`src/rtl/mul_pkg.sv`:
```
// Shared types and size derivations for the iterative radix-4 Booth multiplier.
package mul_pkg;

  typedef enum logic [1:0] {
    StIdle,
    StCalc,
    StAdd,
    StDone
  } state_e;

  typedef enum logic [2:0] {
    BoothZero,
    BoothPos1,
    BoothPos2,
    BoothNeg1,
    BoothNeg2
  } booth_sel_e;

  function automatic int unsigned acc_width(input int unsigned dw);
    return 2 * dw + 4;
  endfunction

  function automatic int unsigned booth_steps(input int unsigned dw);
    return (dw + 2) / 2;
  endfunction

  // Triplet is {b[2i+1], b[2i], b[2i-1]}.
  function automatic booth_sel_e booth_decode(input logic [2:0] trip);
    booth_sel_e sel;
    case (trip)
      3'b001, 3'b010: sel = BoothPos1;
      3'b011:         sel = BoothPos2;
      3'b100:         sel = BoothNeg2;
      3'b101, 3'b110: sel = BoothNeg1;
      default:        sel = BoothZero;
    endcase
    return sel;
  endfunction

endpackage

```
`src/rtl/compressor_32.sv`:
```
// Generic 3:2 carry-save compressor; carry output is pre-shifted by one bit.
module compressor_32 #(
  parameter int unsigned DATA_WIDTH = 32
) (
  input  logic [DATA_WIDTH-1:0] a_i,
  input  logic [DATA_WIDTH-1:0] b_i,
  input  logic [DATA_WIDTH-1:0] c_i,
  output logic [DATA_WIDTH-1:0] sum_o,
  output logic [DATA_WIDTH-1:0] carry_o
);

  logic [DATA_WIDTH-1:0] maj;

  assign sum_o   = a_i ^ b_i ^ c_i;
  assign maj     = (a_i & b_i) | (a_i & c_i) | (b_i & c_i);
  assign carry_o = {maj[DATA_WIDTH-2:0], 1'b0};

endmodule

```
`src/rtl/mul_booth_iter.sv`:
```
// Iterative radix-4 Booth multiplier: one partial product per cycle into a
// carry-save accumulator, single carry-propagate add at the end.
module mul_booth_iter
  import mul_pkg::*;
#(
  parameter int unsigned DATA_WIDTH = 32
) (
  input  logic                      clk,
  input  logic                      rst,
  input  logic                      in_valid,
  output logic                      in_ready,
  input  logic                      a_signed,
  input  logic                      b_signed,
  input  logic [DATA_WIDTH-1:0]     data_a,
  input  logic [DATA_WIDTH-1:0]     data_b,
  input  logic                      flush,
  output logic                      out_valid,
  input  logic                      out_ready,
  output logic [2*DATA_WIDTH-1:0]   product
);

  localparam int unsigned ACC_W = acc_width(DATA_WIDTH);
  localparam int unsigned STEPS = booth_steps(DATA_WIDTH);
  localparam int unsigned CNT_W = $clog2(STEPS);

  state_e                  state_q;
  logic [ACC_W-1:0]        a_q;
  logic [DATA_WIDTH+1:0]   b_q;
  logic                    b_prev_q;
  logic [ACC_W-1:0]        sum_q, carry_q;
  logic [CNT_W-1:0]        step_q;
  logic [2*DATA_WIDTH-1:0] product_q;
  logic                    out_valid_q;

  booth_sel_e              sel;
  logic [ACC_W-1:0]        pp;
  logic [ACC_W-1:0]        sum_d, carry_d;
  logic [2*DATA_WIDTH-1:0] total;

  // a_q is the multiplicand already shifted by 2i, so pp needs no extra shift.
  assign sel = booth_decode({b_q[1:0], b_prev_q});

  always_comb begin
    pp = '0;
    unique case (sel)
      BoothZero: pp = '0;
      BoothPos1: pp = a_q;
      BoothPos2: pp = a_q << 1;
      BoothNeg1: pp = -a_q;
      BoothNeg2: pp = -(a_q << 1);
      default:   pp = '0;
    endcase
  end

  compressor_32 #(
    .DATA_WIDTH(ACC_W)
  ) u_csa (
    .a_i    (sum_q),
    .b_i    (carry_q),
    .c_i    (pp),
    .sum_o  (sum_d),
    .carry_o(carry_d)
  );

  assign total = sum_q[2*DATA_WIDTH-1:0] + carry_q[2*DATA_WIDTH-1:0];

  always_ff @(posedge clk or posedge rst) begin
    if (rst) begin
      state_q     <= StIdle;
      a_q         <= '0;
      b_q         <= '0;
      b_prev_q    <= 1'b0;
      sum_q       <= '0;
      carry_q     <= '0;
      step_q      <= '0;
      product_q   <= '0;
      out_valid_q <= 1'b0;
    end else if (flush) begin
      state_q     <= StIdle;
      out_valid_q <= 1'b0;
    end else begin
      case (state_q)
        StIdle: begin
          if (in_valid) begin
            a_q      <= {{(ACC_W-DATA_WIDTH){a_signed & data_a[DATA_WIDTH-1]}}, data_a};
            b_q      <= {{2{b_signed & data_b[DATA_WIDTH-1]}}, data_b};
            b_prev_q <= 1'b0;
            sum_q    <= '0;
            carry_q  <= '0;
            step_q   <= '0;
            state_q  <= StCalc;
          end
        end
        StCalc: begin
          sum_q    <= sum_d;
          carry_q  <= carry_d;
          a_q      <= a_q << 2;
          b_q      <= b_q >> 2;
          b_prev_q <= b_q[1];
          step_q   <= step_q + 1'b1;
          if (step_q == CNT_W'(STEPS - 1)) state_q <= StAdd;
        end
        StAdd: begin
          product_q   <= total;
          out_valid_q <= 1'b1;
          state_q     <= StDone;
        end
        StDone: begin
          if (out_ready) begin
            out_valid_q <= 1'b0;
            state_q     <= StIdle;
          end
        end
        default: state_q <= StIdle;
      endcase
    end
  end

  assign in_ready  = (state_q == StIdle);
  assign out_valid = out_valid_q;
  assign product   = product_q;

endmodule

```
`config.mk`:
```
export PLATFORM = ihp-sg13g2
export DESIGN_NAME = mul_booth_iter
export DESIGN_NICKNAME = d
export VERILOG_FILES = /design/src/rtl/mul_pkg.sv /design/src/rtl/compressor_32.sv /design/src/rtl/mul_booth_iter.sv
export SDC_FILE = /design/constraint.sdc
export NUM_CORES = 1
export LEC_CHECK = 0
export ABC_AREA = 1
export BUFFER_PORTS_ARGS = -buffer_cell sg13g2_buf_2
export CAP_MARGIN = 20
export CORE_MARGIN = 18
export CORE_UTILIZATION = 50
export CTS_BUF_LIST = sg13g2_buf_16
export DETAILED_ROUTE_END_ITERATION = 6
export PLACE_DENSITY_LB_ADDON = 0.3
export SLEW_MARGIN = 20
export SYNTH_ARGS = -nofsm -noshare
export SYNTH_HDL_FRONTEND = slang
export SYNTH_SLANG_ARGS = --single-unit
```
`constraint.sdc`:
```
create_clock -name clk -period 7.3 [get_ports clk]
set_input_delay 1.46 -clock clk [delete_from_list [all_inputs] [get_ports clk]]
set_output_delay 1.46 -clock clk [all_outputs]
set_load 0.005 [all_outputs]
```
Word-level counts from Yosys, hierarchy flattened
Index checks and enable logic that the tools add are counted.
- register bits after elaboration: 311
- logic and storage cells: 71
- $add $sub $neg: 4
- multiplexer cells: 21
- reductions and logical operators: 9
- equality and inequality tests: 18
- bitwise logic cells: 10
- operators by type and width (kind ; number):
    $pmux W68 S2 ; 3
    $pmux W68 S4 ; 1
    $and A67 B67 Y67 ; 3
    $mux W68 ; 2
    $neg A68 Y68 ; 2
    $xor A68 B68 Y68 ; 2
    $or A67 B67 Y67 ; 2
    $pmux W34 S2 ; 1
    $add A64 B64 Y64 ; 1
    $mux W34 ; 1
    $eq A3 B2 Y1 const B ; 4
    $eq A3 B3 Y1 const B ; 4
    $pmux W3 S4 ; 1
    $pmux W5 S2 ; 1
    $mux W2 ; 4
    $pmux W2 S4 ; 1
    $eq A3 B1 Y1 const B ; 2
    $ne A3 B3 Y1 const B ; 2
    $reduce_and A3 Y1 ; 2
    $add A5 B1 Y5 const B ; 1
    $eq A5 B5 Y1 const B ; 1
    $mux W5 ; 1
    $eq A2 B2 Y1 const B ; 2
    $pmux W1 S2 ; 2
    other kinds (11) ; 16

Logic depth before layout (Yosys ltp)
Gate-level depths: netlist (run 1).
- depth after elaboration: 9
- gate-level depth with buffers: 47
- mapped depth without buffers: 46

Hierarchy
A second synthesis (run 1) with hierarchy kept.
- cells, all modules: 3084
- area, all modules: 39041.1 um^2
- by module, submodules not included (module ; times used ; area each (um^2) ; cells an instance):
    mul_booth_iter ; 1 ; 33851.9 ; 2604
    compressor_32 ; 1 ; 5189.2 ; 480

Worst setup path before layout (run 1)
Ideal clock, no wire load.
- path kind: register -> register
- start: register a_q[7]
- end: register sum_q[58]
- setup time: 0.128 ns
- period minus slack after synthesis: 3.354 ns
- data required time: 7.172 ns
- path slack: 3.946 ns
- stages on the path, launching flop included: 32
- arrival time: 3.225 ns
- cells stage by stage: dfrbpq_1 -> buf_8 -> nor2_2 -> nand4_1 -> nor4_2 -> nand4_1 -> buf_4 -> nor3_2 -> nand4_1 -> buf_4 -> nor3_2 -> nand4_1 -> buf_4 -> nor3_2 -> nand4_1 -> buf_4 -> nor3_2 -> nand4_1 -> buf_4 -> nor3_2 -> nand4_1 -> buf_4 -> nor3_2 -> nand3_1 -> buf_4 -> nor2_2 -> nand2_2 -> xnor2_1 -> nand2_1 -> nand3_1 -> xnor2_1 -> o21ai_1
- longest elaborated chain between the ends: 4
- elaborated cells on any way between the ends: 5
- classes of those cells: 2 x add/sub; 2 x mux; 1 x bitwise
- RTL lines (item ; RTL line ; text):
    start, declared ; mul_booth_iter.sv:27 ; logic [ACC_W-1:0] a_q;
    start signal, assigned ; mul_booth_iter.sv:85 ; a_q <= {{(ACC_W-DATA_WIDTH){a_signed & data_a[DATA_WIDTH-1]}}, data_a};
    start signal, assigned ; mul_booth_iter.sv:97 ; a_q <= a_q << 2;
    $neg A68 Y68, on equally long branches ; mul_booth_iter.sv:50, mul_booth_iter.sv:49 ;
    $pmux W68 S4 * ; mul_booth_iter.sv:45 ; unique case (sel)
    $xor A68 B68 Y68 * ; compressor_32.sv:14 ; assign sum_o = a_i ^ b_i ^ c_i;
    $pmux W68 S2 * ; mul_booth_iter.sv:82 ; case (state_q)
    end signal, assigned ; mul_booth_iter.sv:95 ; sum_q <= sum_d;
    end, declared ; mul_booth_iter.sv:30 ; logic [ACC_W-1:0] sum_q, carry_q;
Mark *: on every way between the ends. The rest lies on a longest branch, timed or not.
A chain may end at the register's enable or synchronous reset.

Worst setup path in the final report (run 1)
- start: register a_q[8]
- end: register sum_q[59]
Same word-level chain as after synthesis.

==> results.md, run 1 <==
- Post-place instance area: 35100 µm²
- Vert. Die Dim: 297 µm
- Total core area: 66900 µm²
- Critical R2R Capture: sum_q[59]
- R2r setup slk: 2.58 ns
- P_leak: 2030 nW
- Critical path's top delay family: simple AND/OR/NAND/NOR gates
- Layout area overhead: 10.2%
- Initial Utilization: 0.508
- Largest net degree at the start of global routing: 9
- First-pass GRT wire length: 109000 µm
- CTS Sinks: 297
- Clock Latency Late Sink: 0.27 ns
- Max Cap Viol: 0
- R2R depth: 25
- Reg-to-reg startpoint: a_q[8]
- Core Rows: 68
- Fin crit period: 4.72 ns
- # diodes: 0
- Synthesis Warnings: 1
- CTS resizes: 0
- CP startpoint kind: register
- Final Instance Area: 37400 µm²
- Setup-failing EPs final: 0
- Total congestion overflow: 0
- Filler cell count: 3740
- Max Clk Rate: 0.212 GHz
- Layout cell share with drive strength beyond 1: 0.0739
- Global-route usage over all layers: 0.0996
- Final Cycle Share: 0.646
- Post-synthesis register bit count: 297
- Worst Path Required: 7.45 ns
- Post-Syn Area: 34000 µm²
- Post-route DRC: 0
- Postcts setup bufs: 0
- Starting DRT DRC Count: 949
- TNS Setup: 0 ns
- Avg WL per Cell: 24.4 µm
- Crit path DAT: 4.87 ns
- RSZ-0062 raised after global routing: false
- Critical Path End Type: register
- Routed via count: 17286
- Clock Path Buffers: 3
- Max-fanout violation count: 0
- Syn Area/Cell: 13.1 µm²
- Die area: 88000 µm²
- Cell count of the worst hold path: 2
- Most used cell, CP: nand4_1
- TritonCTS Buffers: 47
- Crit-path max FO: 6
- CTS tree: done
- Sequential area share after synthesis: 0.428
- Ys flop type: dfrbpq_1
- Tap Count: 0
- Worst slew margin: 0.739
- IO Count: 137
- VDD IR-drop max: 6.14 mV
- Run status: complete, no violations
- Hold Buf Count CTS: 0
- ANT nets after route: 0
- Clock transition at path regs: 0.02 ns
- Mapped Nets: 2656
- Crit path largest cell delay: 0.36 ns
- Cell variety after synth: 29
- Clk_skew: 0.0107 ns
- Die W: 297 µm
- Pre-antenna DRT Iters: 5
- Final Hold Fails: 0
- Via density: 6.20
- IO Port Bufs: 136
- PD cells: 202 nW/µm²
- Hold_sp: b_q[32]
- Pins Over Slew Limit: 0
- Antenna violations before repair: 0
- Hold Path Sink: b_q[32]
- Cell count after synthesis: 2585
- Setup Crit Path Kind: reg -> reg
- Measured slew at the worst slew-check pin: 0.656 ns
- Vias in the first global route: 17176
- Nets@finish: 2858
- Clock root cell: buf_16
- Slowest-stage cell, CP: nand4_1
- WP buf/inv: 1
- RD Place Congestion: 0.534
- Critical path depth: 25
- Worst min path class: reg -> reg
- WL final: 68000 µm
- Post-DP HPWL: 53400 µm
- CTS H-tree lvls: 3
==> worst register-to-register path, stage delays in order (launching register included) <==
cell and delay (ns):
dfrbpq_1 0.19, inv_1 0.11, nand4_1 0.17, nor4_2 0.15, nand4_1 0.36, nor3_2 0.21
nand4_1 0.28, nor3_2 0.21, nand4_1 0.29, nor3_2 0.17, nand4_1 0.28, nor3_2 0.17
nand4_1 0.29, nor3_2 0.20, nand4_1 0.31, nor3_2 0.26, nand3_1 0.24, nor2_2 0.15
nand2_2 0.07, xnor2_1 0.11, nand2_1 0.04, nand3_1 0.15, nor2_2 0.07, nor2_1 0.05
nand2_2 0.05, nand2_2 0.03
==> cells by family after synthesis <==
group | count (synthesis) | share of synthesized area
multiplexers | 2 | 0.00107
AND/OR/NAND/NOR | 1125 | 0.260
flip-flops | 297 | 0.428
XOR/XNOR | 161 | 0.0688
AO/OA/AOI/OAI | 564 | 0.158
buffers and inverters | 436 | 0.0846
==> metrics by stage <==
| step | hold WS (ns) | utilization | setup WS [ns] | cells | power (mW) |
|---|---|---|---|---|---|
| finish | 0.290 | 0.560 | 2.58 | 2789 | 7.57 |
| global route | 0.301 | 0.560 | 2.09 | 2789 | 8.02 |
| CTS | 0.289 | 0.560 | 2.67 | 2789 | 7.57 |
| detailed placement | 0.281 | 0.526 | 2.76 | 2738 | 6.05 |
| global placement | 0.278 | 0.526 | 2.95 | 2738 | 5.96 |
| floorplan | 0.268 | - | 0.623 | 2585 | 5.37 |
==> synth_stat cells, types with 33 or more instances <==
cell      number  share of area
xor2_1        33          0.014
inv_1        260          0.042
a21oi_1      202          0.054
a22oi_1       50          0.016
buf_1        142          0.030
nand2_1      470           0.10
and2_1        35         0.0093
nor2_1       365          0.078
dfrbpq_1     297           0.43
nand2b_1      58          0.015
xnor2_1      128          0.055
o21ai_1      283          0.076
nand3_1      103          0.028
==> metal layers <==
| metal | up-vias | wire length (µm) | part of all wire | global-route usage |
|---|---|---|---|---|
| Metal1 | 8946 | - | - | - |
| Metal2 | 7913 | 34300 | 0.50 | 0.241 |
| Metal3 | 427 | 31500 | 0.46 | 0.165 |
| Metal4 | 0 | 2200 | 0.032 | 0.000679 |
| Metal5 | - | 0 | 0 | 0 |
==> how the worst max path moves through the flow <==
stage | start | to | slack [ns]
floorplan | rst | a_q[0] | 0.62
global placement | a_q[5] | sum_q[59] | 2.95
detailed placement | a_q[7] | sum_q[59] | 2.76
CTS | a_q[9] | sum_q[59] | 2.67
global route | a_q[8] | sum_q[59] | 2.09
finish | a_q[8] | sum_q[59] | 2.58
==> registers in the layout, indices dropped and copies added (netlist names) <==
register and cells:
state_q 2, product 64, out_valid 1, carry_q 63, b_q 33, b_prev_q 1, sum_q 64, step_q 5
a_q 64
==> final cells by class <==
cell class	count	area (µm²)	area share
multi-input cells	1852	16500	0.442
inverters	260	1420	0.0378
clock buffers	50	2270	0.0606
flip-flops and latches	297	14500	0.389
repair buffers	329	2640	0.0705
clock inverters	1	5.44	0.000145
==> report_power, final <==
group | switching (mW) | internal [mW]
Combinational | 1.61 | 1.00
Clock | 0.509 | 0.997
Sequential | 0.338 | 3.10
==> cell usage in the layout, fill, tap and decap left out <==
master / netlist / routed
a21o_1: 7 / 7
a21oi_1: 202 / 202
a221oi_1: 22 / 22
a22oi_1: 50 / 50
and2_1: 35 / 35
and3_1: 2 / 2
buf_1: 142 / 192
buf_16: 0 / 50
buf_2: 17 / 137
dfrbpq_1: 297 / 297
inv_1: 260 / 261
mux2_1: 2 / 2
nand2_1: 470 / 470
nand2_2: 5 / 5
nand2b_1: 58 / 58
nand3_1: 103 / 103
nand3b_1: 1 / 1
nand4_1: 10 / 10
nor2_1: 365 / 365
nor2_2: 5 / 5
nor2b_1: 29 / 29
nor3_1: 29 / 29
nor3_2: 8 / 8
nor4_1: 4 / 4
nor4_2: 1 / 1
o21ai_1: 283 / 283
xnor2_1: 128 / 128
xor2_1: 33 / 33
Power figures use the tool's default switching activity.
==> run 2, diff against run 1 <==
==> constraint.sdc (replaced) <==
create_clock -name clk -period 4.8 [get_ports clk]
set_input_delay 0.96 -clock clk [delete_from_list [all_inputs] [get_ports clk]]
set_output_delay 0.96 -clock clk [all_outputs]
set_load 0.005 [all_outputs]
==> run 2 against run 1 <==
Global-route usage barely moved. Sequential share of layout area fell by 0.058 points. Clock-buffer cell count did not move. Flip-flop and latch count unchanged. Critical path type unchanged. Largest power group unchanged. Highest routed layer is now Metal5. Cell area rose by 0.15%. First-iteration DRC count increased by 17%. Sequential power up 52%.
==> results.md, run 2 (synthesis results as in run 1) <==
- Crit path largest cell delay: 0.28 ns (-0.08 ns)
- CP startpoint kind: register
- VDD IR-drop max: 7.17 mV (+17%)
- CTS Sinks: 297 (unchanged)
- # diodes: 0 (unchanged)
- Placed insts: 2742 (+0.15%)
- Worst Path Required: 4.95 ns (-2.50 ns)
- GRT Max-Usage Layer: Metal2
- CTS resizes: 0 (unchanged)
- Commonest non-fill, non-tap cell in the layout: nand2_1
- Total core area: 66900 µm² (unchanged)
- Pins Over Slew Limit: 0 (unchanged)
- TritonCTS Buffers: 47 (unchanged)
- Vert. Die Dim: 297 µm (unchanged)
- Hold_sp: b_q[32]
- Layout cell share with drive strength beyond 1: 0.0747 (+0.000888)
- Max-fanout violation count: 0 (unchanged)
- Layout area overhead: 10.3%
- Die area: 88000 µm² (unchanged)
- Metal2 WL: 34400 µm (+0.26%)
- WP buf/inv: 1 (unchanged)
- Via density: 6.15 (-0.75%)
- Starting DRT DRC Count: 1108 (+17%)
- Critical R2R Capture: sum_q[59]
- IO Port Bufs: 136 (unchanged)
- Post-place instance area: 35200 µm² (about the same)
- R2R depth: 26 (+4.0%)
- Crit-path max FO: 5 (-1)
- Clock transition at path regs: 0.02 ns (about the same)
- Clk_skew: 0.00759 ns (-0.00313 ns)
- Final Hold Fails: 0 (unchanged)
- Post-DP HPWL: 53500 µm (+0.17%)
- Critical Path End Type: register
- Max Clk Rate: 0.233 GHz (+10%)
- Routed via count: 17199 (-0.50%)
- Final Instance Area: 37500 µm² (+0.15%)
- Most used cell, CP: nand4_1
- Core Rows: 68 (unchanged)
- Final Cycle Share: 0.893 (+0.247)
- Non-Filler Instances: 2796 (+0.25%)
- CTS H-tree lvls: 3 (unchanged)
- IO Count: 137 (unchanged)
- ANT nets after route: 0 (unchanged)
- First-pass GRT wire length: 110000 µm (+0.71%)
- Metal4 usage: 0.00126 (+0.000582)
- WL final: 68000 µm (about the same)
- Total congestion overflow: 0 (unchanged)
- Reg-to-reg startpoint: a_q[7]
- Hold Path Sink: b_q[32]
- Nets@finish: 2865 (+0.24%)
- GR Layer Usage Metal3: 0.167 (+0.00202)
- Pre-antenna DRT Iters: 5 (unchanged)
- Vias in the first global route: 17482 (+1.8%)
- Cell count of the worst hold path: 2 (unchanged)
- CTS tree: done
- Run status: complete, no violations
- Clock Latency Late Sink: 0.27 ns (about the same)
- RSZ-0062 raised after global routing: false
- Initial Utilization: 0.508 (unchanged)
- Worst min path class: reg -> reg
- Critical path's top delay family: simple AND/OR/NAND/NOR gates
- PD cells: 307 nW/µm² (+52%)
- Setup-failing EPs final: 0 (unchanged)
- Fin crit period: 4.28 ns (-0.431 ns)
- Largest net degree at the start of global routing: 9 (unchanged)
- Crit path DAT: 4.44 ns (-0.43 ns)
- Global-route usage over all layers: 0.100 (+0.000472)
- Worst slew margin: 0.836 (+0.0971)
- Clock root cell: buf_16
- Post-route DRC: 0 (unchanged)
- Antenna violations before repair: 0 (unchanged)
- Tap Count: 0 (unchanged)
- Max Cap Viol: 0 (unchanged)
- Die W: 297 µm (unchanged)
- RD Place Congestion: 0.537 (+0.60%)
- R2r setup slk: 0.52 ns (-2.07 ns)
- Metal2 Track Usage GR: 0.240 (-0.00102)
- P_leak: 2030 nW (-0.23%)
- Clock Path Buffers: 3 (unchanged)
- Most frequent cells in the layout: nand2_1 (470), nor2_1 (365), dfrbpq_1 (297), o21ai_1 (283), inv_1 (260)
- Slowest-stage cell, CP: nand4_1
- Measured slew at the worst slew-check pin: 0.412 ns (-0.243 ns)
- Metal4 wire length: 2210 µm (+0.14%)
- Final core occ: 0.560 (+0.000841)
- Setup Crit Path Kind: reg -> reg
- Avg WL per Cell: 24.3 µm (-0.17%)
- Metal3 WL post-DR: 31400 µm (-0.26%)
- TNS Setup: 0 ns (unchanged)
==> run 2: routing by layer <==
metal   up-vias  part of all wire
Metal4        6             0.032
Metal2     7809              0.51
Metal5        -           0.00069
Metal3      421              0.46
Metal1     8963                 -
==> run 2: where the power goes <==
group / switching (mW) / total, mW / internal [mW]
clock network: 0.771 / 2.29 / 1.52
logic: 2.44 / 3.97 / 1.53
registers: 0.518 / 5.24 / 4.72
total: 3.73 / 11.5 / 7.76
==> run 2: stage by stage <==
stage	hold WS (ns)	setup WS (ns)	power [mW]
after global placement	0.278	0.617	9.07
final	0.290	0.516	11.5
after global routing	0.304	0.0600	12.2
after detailed placement	0.284	0.485	9.20
after floorplan	0.268	1.10	8.13
after CTS	0.291	0.477	11.5
==> run 2: worst max path at each step <==
stage | start | endpoint | cells past startpoint
detailed placement | a_q[7] | sum_q[59] | 25
floorplan | rst | a_q[0] | 1
CTS | a_q[7] | sum_q[59] | 25
global placement | a_q[5] | sum_q[59] | 25
global route | a_q[7] | sum_q[59] | 26
finish | a_q[7] | sum_q[59] | 26
==> run 2: worst reg2reg max path: stages, from the launching register on <==
cell and delay [ns]:
dfrbpq_1 0.23, nor2_2 0.11, nand4_1 0.12, nor4_2 0.14, nand4_1 0.22, nor3_2 0.18
nand4_1 0.26, nor3_2 0.19, nand4_1 0.26, nor3_2 0.16, nand4_1 0.28, nor3_2 0.17
nand4_1 0.27, nor3_2 0.18, nand4_1 0.15, buf_2 0.13, nor3_2 0.18, nand3_1 0.22
nor2_2 0.15, nand2_2 0.07, xnor2_1 0.11, nand2_1 0.05, nand3_1 0.15, nor2_2 0.07
nor2_1 0.05, nand2_2 0.04, nand2_2 0.04
==> run 2: what timing repair did <==
| item | CTS | global route |
|---|---|---|
| setup endpoints to repair | 0 | 7 |
| hold buffers | 0 | 0 |
| setup buffers | 0 | 3 |
==> run 2: final cells by class <==
class / count / area (µm²)
clock buffer: 50 / 2270
inverter: 260 / 1420
clock inverter: 1 / 5.44
multi-input combinational: 1852 / 16500
sequential: 297 / 14500
fill: 3785 / 29400
timing repair buffer: 336 / 2690
==> run 3, diff against run 2 <==
--- a/config.mk
+++ b/config.mk
@@ -8,8 +8,10 @@
 export ABC_AREA = 1
 export BUFFER_PORTS_ARGS = -buffer_cell sg13g2_buf_2
 export CAP_MARGIN = 20
+export CELL_PAD_IN_SITES_DETAIL_PLACEMENT = 1
+export CELL_PAD_IN_SITES_GLOBAL_PLACEMENT = 1
 export CORE_MARGIN = 18
-export CORE_UTILIZATION = 50
+export CORE_UTILIZATION = 48
 export CTS_BUF_LIST = sg13g2_buf_16
 export DETAILED_ROUTE_END_ITERATION = 6
 export PLACE_DENSITY_LB_ADDON = 0.3
==> constraint.sdc (replaced) <==
create_clock -name clk -period 4.1 [get_ports clk]
set_input_delay 0.82 -clock clk [delete_from_list [all_inputs] [get_ports clk]]
set_output_delay 0.82 -clock clk [all_outputs]
set_load 0.005 [all_outputs]
==> run 3 against run 2 <==
First-iteration DRC count down 8.6%. Cell count grew 0.93%. Sequential share of layout area shrank 0.28 points. Global-route usage grew 1.1 points. Register-to-register slack worse by 0.34 ns. Critical endpoint unchanged. Sequential power rose by 18%. Total power increased by 19%. Via count is 3.3% higher. Clock power is 17% higher. Flip-flop and latch count did not move. Critical path type unchanged. Combinational power increased by 22%.
==> results.md, run 3 (synthesis results as in run 1) <==
- CTS Sinks: 297 (unchanged)
- Crit path DAT: 4.08 ns (-0.36 ns)
- Clk_skew: 0.00883 ns (+0.00124 ns)
- Overall power: 13.7 mW (+19%)
- Filler cell count: 5089 (+34%)
- Layout area overhead: 11.1%
- CTS H-tree lvls: 3 (unchanged)
- R2R depth: 28 (+7.7%)
- Run status: complete, no violations
- Largest net degree at the start of global routing: 9 (unchanged)
- Cell count of the worst hold path: 2 (unchanged)
- Final Cycle Share: 0.957 (+0.0649)
- VDD IR-drop max: 9.22 mV (+29%)
- TritonCTS Buffers: 47 (unchanged)
- Crit-path max FO: 5 (unchanged)
- Setup-failing EPs final: 0 (unchanged)
- Clock Path Buffers: 3 (unchanged)
- Hold_sp: product[63]
- Core Rows: 70 (+2.9%)
- Die area: 91200 µm² (+3.7%)
- Final Hold Fails: 0 (unchanged)
- P_leak: 1910 nW (-5.5%)
- Post-route DRC: 0 (unchanged)
- Vias in the first global route: 18506 (+5.9%)
- Pre-antenna DRT Iters: 5 (unchanged)
- Slowest-stage cell, CP: dfrbpq_1
- Clock Latency Late Sink: 0.27 ns (about the same)
- Total core area: 70200 µm² (+5.0%)
- Pre-CTS setup slack: 0.114 ns (-0.371 ns)
- IO Port Bufs: 136 (unchanged)
- Vert. Die Dim: 302 µm (+1.8%)
- Clock transition at path regs: 0.03 ns (about the same)
- Avg WL per Cell: 28.0 µm (+15%)
- Setup Crit Path Kind: reg -> reg
- First-pass GRT wire length: 123000 µm (+13%)
- Global-route usage over all layers: 0.111 (+0.0111)
- Worst Path Required: 4.25 ns (-0.70 ns)
- PD cells: 363 nW/µm² (+18%)
- Antenna violations before repair: 0 (unchanged)
- Via density: 6.30 (+2.4%)
- Routed via count: 17770 (+3.3%)
- Measured slew at the worst slew-check pin: 0.915 ns (+0.503 ns)
- WP buf/inv: 4 (+3)
- Most frequent cells in the layout: nand2_1 (453), nor2_1 (365), dfrbpq_1 (297), o21ai_1 (283), inv_1 (260)
- IO Count: 137 (unchanged)
- Area of the multi-input gates: 16600 µm² (+0.41%)
- Tap Count: 0 (unchanged)
- Total congestion overflow: 0 (unchanged)
- Starting DRT DRC Count: 1013 (-8.6%)
- CP startpoint kind: register
- Worst min path class: reg -> reg
- Register Area: 14500 µm² (unchanged)
- Nets@finish: 2891 (+0.91%)
- Final hold slack: 0.295 ns (+0.00477 ns)
- Most used cell, CP: nand4_1
- Non-Filler Instances: 2822 (+0.93%)
- # diodes: 0 (unchanged)
- CTS tree: done
- Max Cap Viol: 0 (unchanged)
- Fin crit period: 3.93 ns (-0.359 ns)
- Critical Path End Type: register
- Max-fanout violation count: 0 (unchanged)
- Clock root cell: buf_16
- ANT nets after route: 0 (unchanged)
- R2r setup slk: 0.17 ns (-0.34 ns)
- WL final: 79000 µm (+16%)
- Pins Over Slew Limit: 0 (unchanged)
- RD Place Congestion: 0.530 (-1.2%)
- Commonest non-fill, non-tap cell in the layout: nand2_1
- Reg-to-reg startpoint: a_q[7]
- Crit path largest cell delay: 0.22 ns (-0.06 ns)
- Layout cell share with drive strength beyond 1: 0.0822 (+0.00746)
- Critical R2R Capture: sum_q[59]
- Critical path's top delay family: simple AND/OR/NAND/NOR gates
- Placed insts: 2750 (+0.29%)
- Final worst setup slack: 0.175 ns (-0.341 ns)
- TNS Setup: 0 ns (unchanged)
- Die W: 302 µm (+1.8%)
- Initial Utilization: 0.484 (-0.0243)
- Post-DP HPWL: 62100 µm (+16%)
- Worst slew margin: 0.635 (-0.201)
- Hold Path Sink: product[63]
- Max Clk Rate: 0.255 GHz (+9.1%)
[run 3: how the worst max path moves through the flow]
stage                end  slack (ns)  depth (start not counted)    from
2_1_floorplan     a_q[0]        0.54                          1     rst
3_3_place_gp   sum_q[59]        0.32                         25  a_q[5]
3_5_place_dp   sum_q[59]        0.11                         25  a_q[5]
4_1_cts        sum_q[59]        0.12                         25  a_q[5]
5_1_grt        sum_q[59]       -0.09                         28  a_q[7]
6_report       sum_q[59]        0.17                         28  a_q[7]
[run 3: area by class of cell]
type / count / share of cell area
clock buffer: 50 / 0.0601
clock inverter: 1 / 0.000144
inverter: 260 / 0.0375
multi-input combinational: 1852 / 0.440
sequential: 297 / 0.385
timing repair buffer: 362 / 0.0768
[run 3: per-stage QoR]
| step | utilization | cell area [µm²] |
|---|---|---|
| 3_5_place_dp | 0.502 | 35200 |
| 2_1_floorplan | - | 34000 |
| 3_3_place_gp | 0.502 | 35200 |
| 5_1_grt | 0.537 | 37700 |
| 6_report | 0.537 | 37700 |
| 4_1_cts | 0.534 | 37500 |
[run 3: metal layers]
metal	global-route usage	wire [µm]	part of all wire	vias to the layer above
Metal1	-	-	-	9002
Metal3	0.181	35600	0.45	379
Metal5	0	0	0	-
Metal4	0.00197	2430	0.031	0
Metal2	0.270	40900	0.52	8389
[run 3: power breakdown]
| group | switching, mW | internal [mW] | total [mW] |
|---|---|---|---|
| Combinational | 3.05 | 1.80 | 4.85 |
| Clock | 0.918 | 1.77 | 2.69 |
| Sequential | 0.646 | 5.52 | 6.17 |
| Total | 4.62 | 9.10 | 13.7 |
[run 3: worst min-delay path, cell delays in order (launching register included)]
cell and delay [ns]:
dfrbpq_1 0.18, nand2_1 0.04, nand2_1 0.04
[run 3: timing repair]
action                                  CTS  global route
resized for setup                         0            19
setup buffers                             0            21
hold buffers                              0             0
endpoints found under the setup margin    0            29
